Note: the PDK is modified. The flow below ran on ASAP7 with modified .lib files, in which the cells' delays, pin capacitances and power were randomly rescaled. The results are therefore not those of the original ASAP7. The other PDK files (.lef, .gds, wire RC) are unchanged.

### src/rtl/uart_pkg.sv
// Shared definitions for the UART transmit arbiter: FSM state encoding and
// byte/timeout constants.
package uart_pkg;
  typedef enum logic [1:0] {
    ST_IDLE,
    ST_ISSUE,
    ST_SETTLE,
    ST_DRAIN
  } arbState_t;

  localparam int UART_BYTE_W   = 8;
  localparam int ISSUE_TIMEOUT = 255;
endpackage

### src/rtl/uart_tx_arbiter_rr_pick.sv
// Combinational round-robin picker: first requester at or after the start
// pointer (wrapping), returned as one-hot grant plus binary index.
module rr_pick #(
  parameter int N_REQ = 4,
  parameter int IW    = $clog2(N_REQ)
) (
  input  logic [N_REQ-1:0] i_req,
  input  logic [IW-1:0]    i_ptr,
  output logic [N_REQ-1:0] o_grant,
  output logic [IW-1:0]    o_idx,
  output logic             o_any
);

  int          candInt;
  logic [IW-1:0] cand;

  always_comb begin
    o_grant = '0;
    o_idx   = '0;
    o_any   = 1'b0;
    candInt = 0;
    cand    = '0;
    for (int off = 0; off < N_REQ; off++) begin
      candInt = int'(i_ptr) + off;
      if (candInt >= N_REQ) candInt = candInt - N_REQ;
      cand = IW'(candInt);
      if (!o_any && i_req[cand]) begin
        o_any         = 1'b1;
        o_grant[cand] = 1'b1;
        o_idx         = cand;
      end
    end
  end

endmodule

### src/rtl/uart_tx_arbiter.sv
// Round-robin arbiter sharing one UART transmitter among N_REQ byte-stream
// requesters; a grant is held for a whole packet so packets never interleave.
module uart_tx_arbiter
  import uart_pkg::*;
#(
  parameter int N_REQ   = 4,
  parameter int MAX_PKT = 16,
  parameter int SETTLE  = 2
) (
  input  logic                        clk_x4,
  input  logic                        rst_x,
  input  logic [N_REQ-1:0]            i_req,
  input  logic [UART_BYTE_W*N_REQ-1:0] i_req_data,
  input  logic [N_REQ-1:0]            i_req_last,
  output logic [N_REQ-1:0]            o_req_ack,
  output logic [N_REQ-1:0]            o_grant,
  output logic [UART_BYTE_W-1:0]      o_uart_data,
  output logic                        o_uart_valid,
  input  logic                        i_uart_busy,
  input  logic                        i_uart_error,
  output logic                        o_error
);

  localparam int IW = $clog2(N_REQ);
  localparam int CW = $clog2(MAX_PKT + 1);
  localparam int SW = $clog2(SETTLE + 1);

  arbState_t              state_q;
  logic [N_REQ-1:0]       grant_q, ack_q, pickGrant;
  logic [IW-1:0]          owner_q, rrPtr_q, pickIdx, rrNext_d;
  logic                   pickAny;
  logic [CW-1:0]          count_q, count_d;
  logic                   last_q;
  logic [SW-1:0]          settle_q;
  logic [7:0]             tmo_q;
  logic [UART_BYTE_W-1:0] data_q, ownerByte_d;
  logic                   valid_q, error_q;

  rr_pick #(.N_REQ(N_REQ), .IW(IW)) u_pick (
    .i_req   (i_req),
    .i_ptr   (rrPtr_q),
    .o_grant (pickGrant),
    .o_idx   (pickIdx),
    .o_any   (pickAny)
  );

  always_comb begin
    ownerByte_d = i_req_data[int'(owner_q)*UART_BYTE_W +: UART_BYTE_W];
    count_d     = (count_q == CW'(MAX_PKT)) ? count_q : count_q + CW'(1);
    rrNext_d    = (int'(owner_q) == N_REQ - 1) ? '0 : owner_q + IW'(1);
  end

  // A stalled owner keeps the grant in ISSUE/DRAIN: packet integrity beats fairness.
  always_ff @(posedge clk_x4 or posedge rst_x) begin
    if (rst_x) begin
      state_q  <= ST_IDLE;
      grant_q  <= '0;
      owner_q  <= '0;
      rrPtr_q  <= '0;
      count_q  <= '0;
      last_q   <= 1'b0;
      settle_q <= '0;
      tmo_q    <= '0;
      ack_q    <= '0;
      valid_q  <= 1'b0;
      data_q   <= '0;
      error_q  <= 1'b0;
    end else begin
      ack_q   <= '0;
      valid_q <= 1'b0;
      if (i_uart_error) error_q <= 1'b1;
      case (state_q)
        ST_IDLE: begin
          if (pickAny) begin
            grant_q <= pickGrant;
            owner_q <= pickIdx;
            tmo_q   <= '0;
            state_q <= ST_ISSUE;
          end
        end
        ST_ISSUE: begin
          if (i_uart_busy) begin
            if (tmo_q == 8'(ISSUE_TIMEOUT)) begin
              error_q <= 1'b1;
              grant_q <= '0;
              count_q <= '0;
              rrPtr_q <= rrNext_d;
              tmo_q   <= '0;
              state_q <= ST_IDLE;
            end else begin
              tmo_q <= tmo_q + 8'd1;
            end
          end else begin
            tmo_q <= '0;
            if (i_req[owner_q]) begin
              valid_q  <= 1'b1;
              data_q   <= ownerByte_d;
              ack_q    <= grant_q;
              count_q  <= count_d;
              last_q   <= i_req_last[owner_q];
              settle_q <= '0;
              state_q  <= ST_SETTLE;
            end
          end
        end
        ST_SETTLE: begin
          if (settle_q == SW'(SETTLE - 1)) state_q <= ST_DRAIN;
          else settle_q <= settle_q + SW'(1);
        end
        ST_DRAIN: begin
          if (!i_uart_busy) begin
            if (last_q || count_q == CW'(MAX_PKT)) begin
              grant_q <= '0;
              count_q <= '0;
              rrPtr_q <= rrNext_d;
              state_q <= ST_IDLE;
            end else if (i_req[owner_q]) begin
              tmo_q   <= '0;
              state_q <= ST_ISSUE;
            end
          end
        end
        default: state_q <= ST_IDLE;
      endcase
    end
  end

  assign o_req_ack    = ack_q;
  assign o_grant      = grant_q;
  assign o_uart_data  = data_q;
  assign o_uart_valid = valid_q;
  assign o_error      = error_q;

endmodule

### config.mk
export PLATFORM = asap7
export DESIGN_NAME = uart_tx_arbiter
export DESIGN_NICKNAME = d
export VERILOG_FILES = /design/src/rtl/uart_pkg.sv /design/src/rtl/uart_tx_arbiter_rr_pick.sv /design/src/rtl/uart_tx_arbiter.sv
export SDC_FILE = /design/constraint.sdc
export NUM_CORES = 1
export LEC_CHECK = 0
export ABC_AREA = 0
export BUFFER_PORTS_ARGS = -buffer_cell BUFx2_ASAP7_75t_R
export CAP_MARGIN = 15
export CORE_UTILIZATION = 25
export CORNER = TC
export DETAILED_ROUTE_END_ITERATION = 12
export GPL_ROUTABILITY_DRIVEN = 0
export PLACE_DENSITY_LB_ADDON = 0.25
export SLEW_MARGIN = 30
export SYNTH_ARGS = -nofsm -noshare
export SYNTH_HDL_FRONTEND = slang
export SYNTH_SLANG_ARGS = --single-unit
export TC_NLDM_LIB_FILES = /design/modified/asap7sc7p5t_AO_RVT_TT_nldm_211120.lib /design/modified/asap7sc7p5t_INVBUF_RVT_TT_nldm_220122.lib /design/modified/asap7sc7p5t_OA_RVT_TT_nldm_211120.lib /design/modified/asap7sc7p5t_SIMPLE_RVT_TT_nldm_211120.lib /design/modified/asap7sc7p5t_SEQ_RVT_TT_nldm_220123.lib
### constraint.sdc
# times in ps, capacitances in fF
create_clock -name clk_x4 -period 340 [get_ports clk_x4]
set_input_delay 51 -clock clk_x4 [delete_from_list [all_inputs] [get_ports clk_x4]]
set_output_delay 51 -clock clk_x4 [all_outputs]
set_load 2 [all_outputs]
### asap7_excerpts/config.mk
# From asap7/config.mk (excerpt)
# A value set with ?= is a default, which the design's own settings replace.
export DONT_USE_CELLS          = *x1p*_ASAP7* *xp*_ASAP7*
export DONT_USE_CELLS          += SDF* ICG*
export IO_PLACER_H             ?= M4
export IO_PLACER_V             ?= M5
export PLACE_DENSITY ?= 0.60
export MIN_ROUTING_LAYER       ?= M2
export MIN_CLK_ROUTING_LAYER   ?= M4
export MAX_ROUTING_LAYER       ?= M7
### asap7_excerpts/tech.lef
# From asap7/lef/asap7_tech_1x_201209.lef (excerpt)
LAYER M2
  TYPE ROUTING ;
  DIRECTION HORIZONTAL ;
  WIDTH 0.018 ;
  PITCH 0.045 0.036 ;
END M2
LAYER M3
  TYPE ROUTING ;
  DIRECTION VERTICAL ;
  PITCH 0.036 ;
  WIDTH 0.018 ;
END M3
LAYER M4
  TYPE ROUTING ;
  DIRECTION HORIZONTAL ;
  PITCH 0.048 ;
  WIDTH 0.024 ;
END M4
LAYER M5
  TYPE ROUTING ;
  DIRECTION VERTICAL ;
  PITCH 0.048 ;
  WIDTH 0.024 ;
END M5
LAYER M6
  TYPE ROUTING ;
  DIRECTION HORIZONTAL ;
  PITCH 0.064 ;
  WIDTH 0.032 ;
END M6
LAYER M7
  TYPE ROUTING ;
  DIRECTION VERTICAL ;
  PITCH 0.064 ;
  WIDTH 0.032 ;
  TYPE ROUTING ;
  DIRECTION VERTICAL ;
END M7
# From asap7/lef/asap7sc7p5t_28_R_1x_220121a.lef (excerpt)
SITE asap7sc7p5t
  CLASS CORE ;
  SIZE 0.054 BY 0.270 ;
END asap7sc7p5t
### asap7_excerpts/setRC.tcl
# From asap7/setRC.tcl (excerpt)
# Resistance in kohm and capacitance in fF, per um of wire. Final timing uses extracted values instead.
set_layer_rc -layer M2 -resistance 4.62311E-02 -capacitance 1.84542E-01
set_layer_rc -layer M3 -resistance 3.63251E-02 -capacitance 1.53955E-01
set_layer_rc -layer M4 -resistance 2.03083E-02 -capacitance 1.89434E-01
set_layer_rc -layer M5 -resistance 1.93005E-02 -capacitance 1.71593E-01
set_layer_rc -layer M6 -resistance 1.18619E-02 -capacitance 1.76146E-01
set_layer_rc -layer M7 -resistance 1.25311E-02 -capacitance 1.47030E-01
set_wire_rc -signal -resistance 3.23151E-02 -capacitance 1.73323E-01
set_wire_rc -clock -resistance 5.13971E-02 -capacitance 1.44549E-01
### asap7_excerpts/modified/cells.lib
/* Modified .lib (not the original ASAP7 values) */
/* Excerpt of the modified library that the flow read. Cells: for some kinds of gate, the type with
   the most instances after synthesis (run 1). It also covers part of the worst setup path after
   layout (run 1). Some of that path's arcs have their delay table, with only the index points near
   the path's slews and loads. Of an arc's conditions, only those that set its delay on the path are
   kept. Further tables are examples, with their first few index points only. All files have the
   units and conditions of the first. Everything else is left out. */
/* /design/modified/asap7sc7p5t_AO_RVT_TT_nldm_211120.lib (modified) */
library (asap7sc7p5t_AO_RVT_TT_nldm_211120) {
  delay_model : table_lookup;
  capacitive_load_unit (1,ff);
  leakage_power_unit : "1pW";
  time_unit : "1ps";
  voltage_unit : "1V";
  nom_voltage : 0.7;
  lu_table_template (delay_template_7x7_x1) {
    variable_1 : input_net_transition;
    variable_2 : total_output_net_capacitance;
  }
  cell (AO21x1_ASAP7_75t_R) {
    area : 0.08748;
    leakage_power () {
      value : 72.7998;
    }
    pin (Y) {
      direction : output;
      function : "(A1 * A2) + (B)";
      max_capacitance : 46.08;
    }
    pin (A1) {
      direction : input;
      capacitance : 0.761754;
    }
    pin (A2) {
      direction : input;
      capacitance : 0.780927;
    }
    pin (B) {
      direction : input;
      capacitance : 0.78191;
    }
  }
  cell (AOI211x1_ASAP7_75t_R) {
    area : 0.17496;
    pin (Y) {
      direction : output;
      function : "(!A1 * !B * !C) + (!A2 * !B * !C)";
      max_capacitance : 46.08;
      timing () {
        related_pin : "A1";
        timing_sense : negative_unate;
        timing_type : combinational;
        cell_fall (delay_template_7x7_x1) {
          index_1 ("20, 40, 80");
          index_2 ("0.72, 1.44, 2.88");
          values ( \
            "9.98323, 12.3907, 17.0988", \
            "12.2756, 14.9054, 19.8159", \
            "15.7619, 18.9842, 24.471" \
          );
        }
      }
    }
    pin (A1) {
      direction : input;
      capacitance : 1.12525;
    }
    pin (A2) {
      direction : input;
      capacitance : 1.23993;
    }
    pin (B) {
      direction : input;
      capacitance : 1.20652;
    }
    pin (C) {
      direction : input;
      capacitance : 1.32094;
    }
  }
  cell (AOI22x1_ASAP7_75t_R) {
    area : 0.1458;
    pin (Y) {
      direction : output;
      function : "(!A1 * !B1) + (!A1 * !B2) + (!A2 * !B1) + (!A2 * !B2)";
      max_capacitance : 46.08;
      timing () {
        related_pin : "B1";
        timing_sense : negative_unate;
        timing_type : combinational;
        when : "(!A1 * A2 * B2)";
        cell_rise (delay_template_7x7_x1) {
          index_1 ("5, 10, 20");
          index_2 ("0.72, 1.44");
          values ( \
            "7.02066, 8.60552", \
            "7.82057, 9.41192", \
            "9.30294, 10.9331" \
          );
        }
      }
    }
    pin (A1) {
      direction : input;
      capacitance : 1.46761;
    }
    pin (A2) {
      direction : input;
      capacitance : 1.65149;
    }
    pin (B1) {
      direction : input;
      capacitance : 1.33911;
    }
    pin (B2) {
      direction : input;
      capacitance : 1.53625;
    }
  }
}
/* /design/modified/asap7sc7p5t_INVBUF_RVT_TT_nldm_220122.lib (modified) */
library (asap7sc7p5t_INVBUF_RVT_TT_nldm_211120) {
  lu_table_template (delay_template_7x7_x1) {
    variable_1 : input_net_transition;
    variable_2 : total_output_net_capacitance;
  }
  cell (BUFx2_ASAP7_75t_R) {
    area : 0.0729;
    leakage_power () {
      value : 96.8625;
    }
    pin (Y) {
      direction : output;
      function : "A";
      max_capacitance : 92.16;
      timing () {
        related_pin : "A";
        timing_sense : positive_unate;
        timing_type : combinational;
        cell_rise (delay_template_7x7_x1) {
          index_1 ("5, 10, 20");
          index_2 ("1.44, 2.88, 5.76");
          values ( \
            "16.4535, 19.6749, 25.4798", \
            "18.1807, 21.3344, 27.2457", \
            "21.3194, 24.4944, 30.2737" \
          );
        }
      }
    }
    pin (A) {
      direction : input;
      capacitance : 0.59305;
    }
  }
  cell (INVx1_ASAP7_75t_R) {
    area : 0.04374;
    leakage_power () {
      value : 27.1142;
    }
    pin (Y) {
      direction : output;
      function : "!A";
      max_capacitance : 46.08;
      timing () {
        related_pin : "A";
        timing_sense : negative_unate;
        timing_type : combinational;
        cell_rise (delay_template_7x7_x1) {
          index_1 ("20, 40, 80");
          index_2 ("5.76, 11.52, 23.04");
          values ( \
            "30.51, 51.7393, 94.4756", \
            "37.5642, 58.7622, 101.33", \
            "51.0604, 73.276, 115.648" \
          );
        }
      }
    }
    pin (A) {
      direction : input;
      capacitance : 0.632327;
    }
  }
}
/* /design/modified/asap7sc7p5t_OA_RVT_TT_nldm_211120.lib (modified) */
library (asap7sc7p5t_OA_RVT_TT_nldm_211120) {
  lu_table_template (delay_template_7x7_x1) {
    variable_1 : input_net_transition;
    variable_2 : total_output_net_capacitance;
  }
  power_lut_template (power_template_7x7_x1) {
    variable_1 : input_transition_time;
    variable_2 : total_output_net_capacitance;
  }
  cell (OA211x2_ASAP7_75t_R) {
    area : 0.11664;
    leakage_power () {
      value : 95.0676;
    }
    pin (Y) {
      direction : output;
      function : "(A1 * B * C) + (A2 * B * C)";
      max_capacitance : 92.16;
      timing () {
        related_pin : "A1";
        timing_sense : positive_unate;
        timing_type : combinational;
        cell_fall (delay_template_7x7_x1) {
          index_1 ("10, 20, 40");
          index_2 ("1.44, 2.88, 5.76");
          values ( \
            "24.6778, 27.6267, 32.393", \
            "26.4347, 29.3992, 34.1827", \
            "30.1604, 33.0865, 37.8315" \
          );
        }
      }
      internal_power () {
        related_pin : "C";
        when : "(!A1 * A2 * B)";
        rise_power (power_template_7x7_x1) {
          index_1 ("5, 10, 20");
          index_2 ("1.44, 2.88");
          values ( \
            "0.3722, 0.384426", \
            "0.368302, 0.380803", \
            "0.365525, 0.377067" \
          );
        }
      }
    }
    pin (A1) {
      direction : input;
      capacitance : 0.488092;
    }
    pin (A2) {
      direction : input;
      capacitance : 0.516908;
    }
    pin (B) {
      direction : input;
      capacitance : 0.393812;
    }
    pin (C) {
      direction : input;
      capacitance : 0.404454;
    }
  }
  cell (OA21x2_ASAP7_75t_R) {
    area : 0.10206;
    pin (Y) {
      direction : output;
      function : "(A1 * B) + (A2 * B)";
      max_capacitance : 92.16;
      timing () {
        related_pin : "B";
        timing_sense : positive_unate;
        timing_type : combinational;
        when : "(A1 * !A2)";
        cell_fall (delay_template_7x7_x1) {
          index_1 ("10, 20");
          index_2 ("2.88, 5.76, 11.52");
          values ( \
            "16.2713, 20.1358, 27.4005", \
            "18.9693, 22.8489, 30.0678" \
          );
        }
      }
    }
    pin (A1) {
      direction : input;
      capacitance : 0.554684;
    }
    pin (A2) {
      direction : input;
      capacitance : 0.584891;
    }
    pin (B) {
      direction : input;
      capacitance : 0.572654;
    }
  }
}
/* /design/modified/asap7sc7p5t_SIMPLE_RVT_TT_nldm_211120.lib (modified) */
library (asap7sc7p5t_SIMPLE_RVT_TT_nldm_211120) {
  lu_table_template (delay_template_7x7_x1) {
    variable_1 : input_net_transition;
    variable_2 : total_output_net_capacitance;
  }
  power_lut_template (power_template_7x7_x1) {
    variable_1 : input_transition_time;
    variable_2 : total_output_net_capacitance;
  }
  cell (AND3x1_ASAP7_75t_R) {
    area : 0.08748;
    leakage_power () {
      value : 65.494;
    }
    pin (Y) {
      direction : output;
      function : "(A * B * C)";
      max_capacitance : 46.08;
      timing () {
        related_pin : "A";
        timing_sense : positive_unate;
        timing_type : combinational;
        cell_rise (delay_template_7x7_x1) {
          index_1 ("5, 10");
          index_2 ("0.72, 1.44");
          values ( \
            "19.0558, 22.3465", \
            "20.1831, 23.515" \
          );
        }
      }
    }
    pin (A) {
      direction : input;
      capacitance : 0.589755;
    }
    pin (B) {
      direction : input;
      capacitance : 0.553015;
    }
    pin (C) {
      direction : input;
      capacitance : 0.55229;
    }
  }
  cell (NAND2x1_ASAP7_75t_R) {
    area : 0.08748;
    leakage_power () {
      value : 46.5301;
    }
    pin (Y) {
      direction : output;
      function : "(!A) + (!B)";
      max_capacitance : 46.08;
      timing () {
        related_pin : "A";
        timing_sense : negative_unate;
        timing_type : combinational;
        cell_rise (delay_template_7x7_x1) {
          index_1 ("5, 10");
          index_2 ("0.72, 1.44, 2.88");
          values ( \
            "6.33003, 8.13819, 11.6649", \
            "7.37642, 9.24394, 12.7589" \
          );
        }
      }
      internal_power () {
        related_pin : "B";
        rise_power (power_template_7x7_x1) {
          index_1 ("5, 10");
          index_2 ("0.72, 1.44");
          values ( \
            "0.360645, 0.374991", \
            "0.346457, 0.357697" \
          );
        }
      }
    }
    pin (A) {
      direction : input;
      capacitance : 1.40606;
    }
    pin (B) {
      direction : input;
      capacitance : 1.40627;
    }
  }
  cell (NOR2x1_ASAP7_75t_R) {
    area : 0.08748;
    leakage_power () {
      value : 72.2153;
    }
    pin (Y) {
      direction : output;
      function : "(!A * !B)";
      max_capacitance : 46.08;
      timing () {
        related_pin : "A";
        timing_sense : negative_unate;
        timing_type : combinational;
        cell_rise (delay_template_7x7_x1) {
          index_1 ("5, 10, 20");
          index_2 ("0.72, 1.44");
          values ( \
            "7.69181, 10.017", \
            "8.93795, 11.2815", \
            "10.9165, 13.5242" \
          );
        }
      }
    }
    pin (A) {
      direction : input;
      capacitance : 1.36185;
    }
    pin (B) {
      direction : input;
      capacitance : 1.38336;
    }
  }
  cell (OR3x1_ASAP7_75t_R) {
    area : 0.08748;
    leakage_power () {
      value : 98.7865;
    }
    pin (Y) {
      direction : output;
      function : "(A) + (B) + (C)";
      max_capacitance : 46.08;
      timing () {
        related_pin : "A";
        timing_sense : positive_unate;
        timing_type : combinational;
        cell_fall (delay_template_7x7_x1) {
          index_1 ("10, 20, 40");
          index_2 ("2.88, 5.76, 11.52");
          values ( \
            "19.9663, 25.6322, 36.1453", \
            "21.5362, 27.2062, 37.7377", \
            "24.6256, 30.2804, 40.8294" \
          );
        }
      }
    }
    pin (A) {
      direction : input;
      capacitance : 0.780792;
    }
    pin (B) {
      direction : input;
      capacitance : 0.730042;
    }
    pin (C) {
      direction : input;
      capacitance : 0.730419;
    }
  }
  cell (TIEHIx1_ASAP7_75t_R) {
    area : 0.04374;
    leakage_power () {
      value : 0.815455;
    }
    pin (H) {
      direction : output;
      function : "1";
    }
  }
  cell (XNOR2x1_ASAP7_75t_R) {
    area : 0.17496;
    leakage_power () {
      value : 185.878;
    }
    pin (Y) {
      direction : output;
      function : "(A * B) + (!A * !B)";
      max_capacitance : 46.08;
      timing () {
        related_pin : "A";
        timing_sense : positive_unate;
        timing_type : combinational;
        when : "B";
        cell_rise (delay_template_7x7_x1) {
          index_1 ("5, 10, 20");
          index_2 ("0.72, 1.44");
          values ( \
            "13.1516, 14.6342", \
            "14.1311, 15.5485", \
            "16.267, 17.6772" \
          );
        }
      }
    }
    pin (A) {
      direction : input;
      capacitance : 1.70191;
    }
    pin (B) {
      direction : input;
      capacitance : 1.69831;
    }
  }
}
/* /design/modified/asap7sc7p5t_SEQ_RVT_TT_nldm_220123.lib (modified) */
library (asap7sc7p5t_SEQ_RVT_TT_nldm_220123) {
  lu_table_template (delay_template_7x7) {
    variable_1 : input_net_transition;
    variable_2 : total_output_net_capacitance;
  }
  power_lut_template (passive_power_template_7x1) {
    variable_1 : input_transition_time;
  }
  cell (DFFASRHQNx1_ASAP7_75t_R) {
    area : 0.37908;
    leakage_power () {
      value : 262.585;
    }
    pin (QN) {
      direction : output;
      function : "IQN";
      max_capacitance : 46.08;
      timing () {
        related_pin : "CLK";
        timing_sense : non_unate;
        timing_type : rising_edge;
        cell_fall (delay_template_7x7) {
          index_1 ("10, 20, 40");
          index_2 ("5.76, 11.52");
          values ( \
            "65.0759, 82.1553", \
            "67.7328, 84.8136", \
            "72.2134, 89.3063" \
          );
        }
      }
    }
    pin (CLK) {
      direction : input;
      capacitance : 0.50456;
      internal_power () {
        when : "(!D * !RESETN * !SETN * !QN)";
        rise_power (passive_power_template_7x1) {
          index_1 ("5, 10");
          values ( \
            "0.437903, 0.433137" \
          );
        }
      }
    }
    pin (D) {
      direction : input;
      capacitance : 0.61223;
    }
    pin (RESETN) {
      direction : input;
      capacitance : 0.806371;
    }
    pin (SETN) {
      direction : input;
      capacitance : 1.1766;
    }
    ff (IQN,IQNN) {
      clear : "!SETN";
      clocked_on : "CLK";
      next_state : "!D";
      preset : "!RESETN";
    }
  }
}
The following results are with the modified .lib, not the original.
=== The excerpt's cells in the synthesized netlist (run 1) ===
{| class="wikitable"
|+ Instances and area
! cell type !! count !! area (um^2)
|-
| INVx1 || 62 || 2.712
|-
| DFFASRHQNx1 || 40 || 15.163
|-
| NAND2x1 || 33 || 2.887
|-
| OA211x2 || 26 || 3.033
|-
| AO21x1 || 21 || 1.837
|-
| OR3x1 || 20 || 1.750
|-
| OA21x2 || 13 || 1.327
|-
| AND3x1 || 10 || 0.875
|-
| NOR2x1 || 10 || 0.875
|-
| BUFx2 || 9 || 0.656
|-
| AOI22x1 || 2 || 0.292
|-
| AOI211x1 || 1 || 0.175
|-
| XNOR2x1 || 1 || 0.175
|-
| TIEHIx1 || 1 || 0.044
|-
| other types (25) || 79 || 9.112
|-
| all cells || 328 || 40.911
|}

=== Cell delays on the worst setup path of the routed design (run 1) ===
Extracted parasitics: loads include the wires, and delays are computed at the effective capacitance, not at the whole load.

* Path type: register to register
* Clock arrival at the launching flip-flop: 54.4 ps

{| class="wikitable"
|+ Arcs
! cell type !! timing arc !! transitions !! input wire delay (ps) !! input slew (ps) !! fanout !! load capacitance (fF) !! arc delay (ps)
|-
| DFFASRHQNx1 || CLK to QN || rise to fall || 0.0 || 22.6 || 11 || 10.01 || 80.5
|-
| INVx1 || A to Y || fall to rise || 0.8 || 70.0 || 8 || 7.27 || 53.2
|-
| AOI211x1 || A1 to Y || rise to fall || 0.6 || 72.6 || 1 || 0.54 || 14.3
|-
| OA211x2 || A1 to Y || fall to fall || 0.0 || 16.4 || 1 || 0.60 || 24.1
|-
| OA21x2 || B to Y || fall to fall || 0.0 || 10.3 || 5 || 5.04 || 19.1
|-
| OR3x1 || A to Y || fall to fall || 0.3 || 18.3 || 9 || 8.96 || 31.8
|-
| OR4x1 || D to Y || fall to fall || 1.0 || 39.4 || 1 || 1.45 || 25.8
|-
| AOI22x1 || B1 to Y || fall to rise || 0.1 || 10.9 || 1 || 0.70 || 7.9
|}

* Data arrival time: 313.9 ps
* Data required time: 380.8 ps
* Slack: 66.8 ps

The following results are with the modified .lib, not the original.
==> reports/metrics.cfg, run 1 <==
[die]
rows=47
dieArea_um2=219
design.core.area_um2=162
initial_core_util=0.253
die_h_um=14.8
pin_count=62
die_w_um=14.8

[job]
cap_violations=0

[logic_synthesis]
synth-seq-cells=40
ys_types=39
async_flop_share=1.00
synth-warning-count=1
yosysSeqAreaShare=0.371
synth.avg_cell_area_um2=0.125
synth_area_um2=40.9
synth.area.top_cells=DFFASRHQNx1 37%, OA211x2 7.4%, NAND2x1 7.1%
yosysTopAreaCell=DFFASRHQNx1
ys.flop_type=DFFASRHQNx1
yosysTopAreaCellShare=0.371
syn_inst=328

[cells_and_area]
drive_above_1_share=0.317
final_nets=464
mostFrequentLayoutCells=62 x INVx1, 62 x BUFx2, 40 x DFFASRHQNx1, 40 x TIEHIx1, 33 x NAND2x1
fin_cells=514
insertedDiodeCount=0
syn_to_final_growth_pct=19.9

[timing]
fmax_mhz=3660
finalCriticalPeriod_ps=273
min_period_over_period=0.803
worst_pin_slew_ps=150
maxSlewViolCount=0
finalSetupViolations=0
fin_skew_ps=2.90
tns_ps=0
rsz0062_at_grt=false
hold_viol_final=0
slew_headroom=0.531

[placement]
place_inst=507
dp.final_hpwl_um=626
io_buffers=61

[worst_setup_path]
critPathTopFamily=flip-flops
worst-path-buf-inv=1
worstPathArrival_ps=314
cp_data_required_time_ps=381
cp_max_fo=11
startpoint_type=register
cp_cell_sequence=INVx1 > AOI211x1 > OA211x2 > OA21x2 > OR3x1 > OR4x1 > AOI22x1
crit_path_max_incr_delay_ps=80
critPathKind=register to register
end_kind=register
slowest_stage=DFFASRHQNx1

[drt]
m3_length_um=393
first_pass_iters=3
wirelength_um=809
drt_iter0_markers=98
drc_errors=0
route.m4.wl_um=48
detail_route.wl_per_cell_um=1.57
vias=3101
vias_per_cell=6.03
drtAntennaViolNets=0
m2_length_um=330

[cts]
cts_setup_buffers=0
cts_root_buffer=BUFx4
clk_pin_slew_ps=23
clk_latency_ps=54
cts_resized=0
cts_buffer_depth=2
htreeDepth=2
cts_buffers=5
tritoncts=done
cts.sinks=40
ctsHoldBuffers=0

[pwr]
pwr-share-clk=0.104
internal_power_w=0.000743
p_sw_w=0.000375
p_comb_frac=0.565
p_leak_nw=23.1
power.density_nw_per_um2=22800
p_seq_frac=0.331
irDropWorstVdd_mv=3.57
switching_share=0.335

[global_route]
grt_pass1_vias=2961
grt_max_degree=41
grt_overflow=0
grtUsageTotal=0.0468
grt_pass1_wl_mm=1.32

[run_status]
status=completed

[hold_path]
hp-class=input pin to register

-- metrics by stage --
stage          power [W]  hold WS, ps  worst slack (ps)  area, um2  utilization
6_report         0.00112         25.7              66.8       49.1        0.303
5_1_grt          0.00116         23.8              57.5       49.1        0.303
2_1_floorplan   0.000966         42.3               106       42.6            -
4_1_cts          0.00113         23.8              66.7       49.1        0.303
3_3_place_gp     0.00101         43.6              66.9       48.3        0.299
3_5_place_dp     0.00101         44.1              66.3       48.3        0.299
-- worst paths after layout --
kind	slack, ps	from	end	cells after the start
hold / removal	26	i_uart_error	o_error	4
setup reg to reg	67	rrPtr_q[1]	tmo_q[7]	7
max in group asynchronous	268	rst_x	state_q[0]	3
setup / recovery	67	rrPtr_q[1]	tmo_q[7]	7
min in group asynchronous	44	rst_x	o_uart_valid	3
hold reg to reg	43	o_uart_data[5]	o_uart_data[5]	1
-- cell usage after synthesis (all sizes together) (4+ instances only) --
library cell,instances
AOI21,4
OR2,4
DFFASRHQN,40
AO22,4
OR3,20
NOR2,11
OR4,5
NAND2,34
OA211,26
OA21,13
AND2,7
OR5,4
AO21,21
AND3,10
OAI21,22
BUF,21
INV,66
-- worst min-delay path: stages --
cell,delay [ps]
BUFx2,14
INVx1,6
OA211x2,16
INVx1,6
-- area by class of cell --
cell class	instances	area [um2]
flip-flops and latches	40	15.2
inverters	66	2.96
multi-input cells	200	20.7
tie cells	40	1.75
fillers	794	113
repair buffers	67	4.97
well taps	94	2.74
clock buffers	7	0.787
-- power groups by stage --
stage          logic, W  registers [W]  clock network (W)
2_1_floorplan  0.000624       0.000341                  0
3_3_place_gp   0.000634       0.000378                  0
3_5_place_dp   0.000635       0.000378                  0
4_1_cts        0.000636       0.000371           0.000119
5_1_grt        0.000659       0.000376           0.000123
6_report       0.000632       0.000370           0.000116
-- kinds of logic (layout without fill, tap and decap cells) --
kind of cell,Yosys count,count (layout),share of synthesized area
buf+inv,87,140,0.123
other cells,1,40,0.00107
flops,40,40,0.371
compound gates,98,98,0.270
xor+xnor,2,2,0.00820
simple gates,100,100,0.227
-- sequential cells by signal, summed over array words and instances (netlist names) --
register      count
count_q           5
state_q           2
o_error           1
settle_q          2
o_uart_data       8
owner_q           2
rrPtr_q           2
tmo_q             8
last_q            1
o_req_ack         4
o_uart_valid      1
o_grant           4
-- layer usage --
metal	global-route usage	part of all wire	up-vias
M1	-	-	1238
M5	0.0156	0.044	0
M4	0.0175	0.059	48
M6	0	0	0
M3	0.0912	0.49	112
M7	0	0	-
M2	0.104	0.41	1703
Note: power is estimated with default switching activity, not from simulation.
==> run 2, diff against run 1 <==
==> constraint.sdc (replaced) <==
# times in ps, capacitances in fF
create_clock -name clk_x4 -period 240 [get_ports clk_x4]
set_input_delay 36 -clock clk_x4 [delete_from_list [all_inputs] [get_ports clk_x4]]
set_output_delay 36 -clock clk_x4 [all_outputs]
set_load 2 [all_outputs]
The following results are with the modified .lib, not the original.
==> run 2 against run 1 <==
  * Via count increased by 3.5%
  * Design area up 5.2%
  * Largest cell class unchanged
  * Critical path depth rose by 1
==> reports/metrics.cfg, run 2 (same netlist as run 1, synthesis figures left out) <==
[pwr]
irDropWorstVdd_mv=5.83  ; +63%
p_leak_nw=25.8  ; +12%
power.density_nw_per_um2=33500  ; +47%
total_power_w=0.00173  ; +54%

[cells_and_area]
fillers=799  ; +0.63%
regArea_um2=15.2  ; unchanged
multi_input_area_um2=20.7  ; +0.14%
syn_to_final_growth_pct=26.2
drive_above_1_share=0.360  ; +0.0437
fin_cells=538  ; +4.7%
final_nets=487  ; +5.0%
mostFrequentLayoutCells=62 x BUFx2, 61 x INVx1, 40 x DFFASRHQNx1, 40 x TIEHIx1, 33 x NAND2x1
insertedDiodeCount=0  ; unchanged
mostFrequentLayoutCell=BUFx2

[die]
dieArea_um2=219  ; unchanged
die_w_um=14.8  ; unchanged
initial_core_util=0.253  ; unchanged
design.core.area_um2=162  ; unchanged
pin_count=62  ; unchanged
die_h_um=14.8  ; unchanged
rows=47  ; unchanged

[placement]
place_inst=528  ; +4.1%
io_buffers=61  ; unchanged
dp.final_hpwl_um=674  ; +7.7%

[cts]
cts_root_buffer=BUFx4
clk_latency_ps=56  ; about the same
clk_pin_slew_ps=24  ; about the same
tritoncts=done
cts_buffer_depth=2  ; unchanged
ctsHoldBuffers=0  ; unchanged
cts_buffers=5  ; unchanged
cts.sinks=40  ; unchanged
htreeDepth=2  ; unchanged

[worst_setup_path]
critPathKind=register to register
worstPathArrival_ps=277  ; -37 ps
cp_max_fo=8  ; -3
startpoint_type=register
end_kind=register
cp_data_required_time_ps=282  ; -99 ps
reg2reg_depth=8  ; +1

[drt]
drc_errors=0  ; unchanged
first_pass_iters=2  ; -1
drt_iter0_markers=83  ; -15%
vias_per_cell=5.96  ; -1.1%
drtAntennaViolNets=0  ; unchanged
vias=3209  ; +3.5%
wirelength_um=840  ; +3.8%
detail_route.wl_per_cell_um=1.56  ; -0.80%

[timing]
slew_headroom=0.603  ; +0.0722
fmax_mhz=4240  ; +16%
finalCriticalPeriod_ps=236  ; -37.6 ps
hold_slack_ps=9.73  ; -16.0 ps
hold_viol_final=0  ; unchanged
finalSetupViolations=0  ; unchanged
worst_pin_slew_ps=127  ; -23.1 ps
min_period_over_period=0.982  ; +0.178
maxSlewViolCount=0  ; unchanged
fin_skew_ps=3.51  ; +0.613 ps
rsz0062_at_grt=true

[job]
cap_violations=0  ; unchanged

[global_route]
grtUsageTotal=0.0490  ; +0.00222
grt_pass1_wl_mm=1.38  ; +4.7%
grt_pass1_vias=3067  ; +3.6%
grt_max_degree=22  ; -46%
grt_overflow=0  ; unchanged

[hold_path]
hold_depth=4  ; unchanged
hp-class=input pin to register

[run_status]
status=completed

## run 2: critical path, cell delays in order, from the launching register on
cell and delay, ps:
DFFASRHQNx1 63, BUFx3 28, NAND2x1 5, OA211x2 25, OA211x2 23, OA21x2 16, OR3x2 27, OR4x1 24
AOI22x1 8
## run 2: final timing paths
path	from	end	slack, ps
worst max register to register	rrPtr_q[1]	tmo_q[7]	4
worst max-delay path	rrPtr_q[1]	tmo_q[7]	4
worst min-delay path	i_uart_error	o_error	10
max in group asynchronous	rst_x	rrPtr_q[1]	155
worst min register to register	o_uart_data[5]	o_uart_data[5]	42
min in group asynchronous	rst_x	count_q[2]	13
## run 2: metal layers
| metal | vias up | GRT usage | wire (um) | share of wire |
|---|---|---|---|---|
| M7 | - | 0 | 0 | 0 |
| M6 | 0 | 0 | 0 | 0 |
| M5 | 0 | 0.0148 | 36 | 0.043 |
| M4 | 46 | 0.0209 | 56 | 0.067 |
| M3 | 115 | 0.0964 | 416 | 0.50 |
| M2 | 1762 | 0.107 | 329 | 0.39 |
| M1 | 1286 | - | - | - |
## run 2: area by class of cell
| class | instances | area share |
|---|---|---|
| Clock buffer | 8 | 0.0209 |
| Inverter | 66 | 0.0576 |
| Multi-Input combinational cell | 200 | 0.401 |
| Sequential cell | 40 | 0.294 |
| Tap cell | 94 | 0.0531 |
| Tie cell | 40 | 0.0339 |
| Timing Repair Buffer | 90 | 0.139 |
## run 2: per-stage QoR
step	util	setup slack, ps	cell area, um2	TNS [ps]
after global routing	0.319	-2.01	51.6	-3.07
after global placement	0.311	8.89	50.3	0
after CTS	0.318	1.67	51.4	0
final	0.319	4.41	51.6	0
after detailed placement	0.311	7.73	50.3	0
after floorplan	-	5.63	42.6	0
## run 2: timing repair
action,4_1_cts,5_1_grt
gates resized for setup,0,4
setup endpoints to repair,0,3
setup buffers,0,2
## run 2: where the power goes
part | leakage [nW] | switching (W) | internal [W]
clock | 1.00 | 0.0000723 | 0.000140
sequential | 5.94 | 0.0000684 | 0.000427
combinational | 18.8 | 0.000415 | 0.000604
total | 25.8 | 0.000556 | 0.00117
==> run 3, diff against run 2 <==
==> constraint.sdc (replaced) <==
# times in ps, capacitances in fF
create_clock -name clk_x4 -period 240 [get_ports clk_x4]
set_input_delay 24 -clock clk_x4 [delete_from_list [all_inputs] [get_ports clk_x4]]
set_output_delay 24 -clock clk_x4 [all_outputs]
set_load 2 [all_outputs]
The following results are with the modified .lib, not the original.
==> run 3 against run 2 <==
  * First-iteration DRC count down 8.4%
  * Largest cell class unchanged
  * Routed wire length down 1.7%
  * Final cell count decreased by 0.56%
  * Highest routed layer unchanged
  * Clock-buffer cell count fell by 1
  * Setup slack better by 4.6 ps
  * Via count is 1.4% lower
  * Critical path type unchanged
  * Sequential power is essentially flat
  * Global-route usage decreased by 0.19 points
  * Register-to-register slack improved by 5 ps
  * Clock power fell by 22%
  * Design area shrank 1.1%
  * Maximum frequency is 2.0% higher
  * Critical endpoint unchanged
==> reports/metrics.cfg, run 3 (same netlist as run 1, synthesis figures left out) <==
[run_status]
status=completed

[placement]
place_area_um2=50.1  ; -0.35%
io_buffers=61  ; unchanged
dp.final_hpwl_um=650  ; -3.6%

[drt]
m2_length_um=326  ; -0.91%
drc_errors=0  ; unchanged
route.m4.wl_um=63  ; +13%
drtAntennaViolNets=0  ; unchanged
m3_length_um=395  ; -5.0%
drt_iter0_markers=76  ; -8.4%
detail_route.wl_per_cell_um=1.54  ; -1.1%
maxUsedRoutingLayer=M5
wirelength_um=826  ; -1.7%
first_pass_iters=4  ; +2
vias=3164  ; -1.4%
vias_per_cell=5.91  ; -0.85%

[cells_and_area]
regArea_um2=15.2  ; unchanged
fillers=758  ; -5.1%
post-route-util=0.316  ; -0.00343
drive_above_1_share=0.351  ; -0.00889
insertedDiodeCount=0  ; unchanged
final_nets=485  ; -0.41%
fin_area_um2=51.1  ; -1.1%
multi_input_area_um2=20.7  ; about the same
mostFrequentLayoutCells=64 x BUFx2, 62 x INVx1, 40 x DFFASRHQNx1, 40 x TIEHIx1, 33 x NAND2x1
syn_to_final_growth_pct=24.8
mostFrequentLayoutCell=BUFx2

[die]
rows=47  ; unchanged
design.core.area_um2=162  ; unchanged
die_h_um=14.8  ; unchanged
initial_core_util=0.253  ; unchanged
dieArea_um2=219  ; unchanged
die_w_um=14.8  ; unchanged
pin_count=62  ; unchanged

[cts]
cts_setup_buffers=0  ; unchanged
cts_buffer_depth=2  ; unchanged
cts_buffers=5  ; unchanged
clk_latency_ps=55  ; about the same
cts.sinks=40  ; unchanged
tritoncts=done
htreeDepth=2  ; unchanged
cts_root_buffer=BUFx4
clk_pin_slew_ps=23  ; about the same

[timing]
finalSetupViolations=0  ; unchanged
fin_skew_ps=3.44  ; -0.0720 ps
rsz0062_at_grt=false
hold_slack_ps=2.96  ; -6.76 ps
hold_viol_final=0  ; unchanged
slew_headroom=0.592  ; -0.0107
finalCriticalPeriod_ps=231  ; -4.56 ps
tns_ps=0  ; unchanged
worst_pin_slew_ps=130  ; +3.41 ps
fmax_mhz=4330  ; +2.0%
min_period_over_period=0.963  ; -0.0190
maxSlewViolCount=0  ; unchanged

[worst_setup_path]
reg2reg_depth=8  ; unchanged
end_kind=register
startpoint_type=register
critPathKind=register to register
reg2reg_slack_ps=9  ; +5 ps
r2r_start=rrPtr_q[1]
worstReg2RegEnd=tmo_q[7]
worstPathArrival_ps=272  ; -5 ps
cp_data_required_time_ps=281  ; about the same
cp_max_fo=9  ; +1

[hold_path]
hp-start=i_req_data[22]
hp-class=input pin to register
hold_depth=5  ; +1
min_to=o_uart_data[6]

[global_route]
grt_max_degree=41  ; +86%
grt_pass1_vias=2982  ; -2.8%
grtUsageTotal=0.0472  ; -0.00187
grt_overflow=0  ; unchanged
grt_pass1_wl_mm=1.32  ; -4.8%

[pwr]
p_leak_nw=25.2  ; -2.2%
power.density_nw_per_um2=32700  ; -2.2%
irDropWorstVdd_mv=5.09  ; -13%
total_power_w=0.00167  ; -3.3%

[job]
cap_violations=0  ; unchanged

## run 3: routing by layer
metal / track usage / vias to the layer above
M7: 0 / -
M5: 0.0167 / 0
M1: - / 1280
M6: 0 / 0
M4: 0.0221 / 47
M2: 0.102 / 1713
M3: 0.0905 / 124
## run 3: critical path, cell delays in order (launching register included)
cell	delay, ps
DFFASRHQNx1	58
BUFx6f	26
NAND2x1	6
OA211x2	25
OA211x2	23
OA21x2	16
OR3x2	27
OR4x1	24
AOI22x1	8
## run 3: how the worst max path moves through the flow
stage                          start       end  slack (ps)  depth (start not counted)
after floorplan           rrPtr_q[1]  tmo_q[7]           6                          8
after global placement    rrPtr_q[1]  tmo_q[7]          12                          8
after detailed placement  rrPtr_q[1]  tmo_q[7]           9                          8
after CTS                 rrPtr_q[1]  tmo_q[7]           4                          8
after global routing      rrPtr_q[1]  tmo_q[7]           3                          8
final                     rrPtr_q[1]  tmo_q[7]           9                          8
## run 3: cell type report
type                       instances  share of cell area
tie                               40              0.0343
tap                               94              0.0537
timing repair buffer              88               0.136
inverter                          66              0.0580
clock buffer                       7              0.0154
sequential                        40               0.297
multi-input combinational        200               0.405
## run 3: per-stage QoR
step | setup WS [ps] | instances
2_1_floorplan | 5.63 | 367
3_3_place_gp | 11.5 | 526
3_5_place_dp | 9.19 | 526
4_1_cts | 3.60 | 534
5_1_grt | 3.10 | 535
6_report | 8.96 | 535
## run 3: power by group
group / internal, W / total, W / switching (W)
combinational: 0.000598 / 0.00101 / 0.000413
sequential: 0.000427 / 0.000493 / 0.0000658
clock: 0.0000992 / 0.000166 / 0.0000670
total: 0.00112 / 0.00167 / 0.000546
## run 3: repair_timing
action | 4_1_cts | 5_1_grt
hold buffers | 1 | 1
setup endpoints to repair | 0 | 1
resized for setup | 0 | 1
endpoints found under the hold margin | 1 | 1
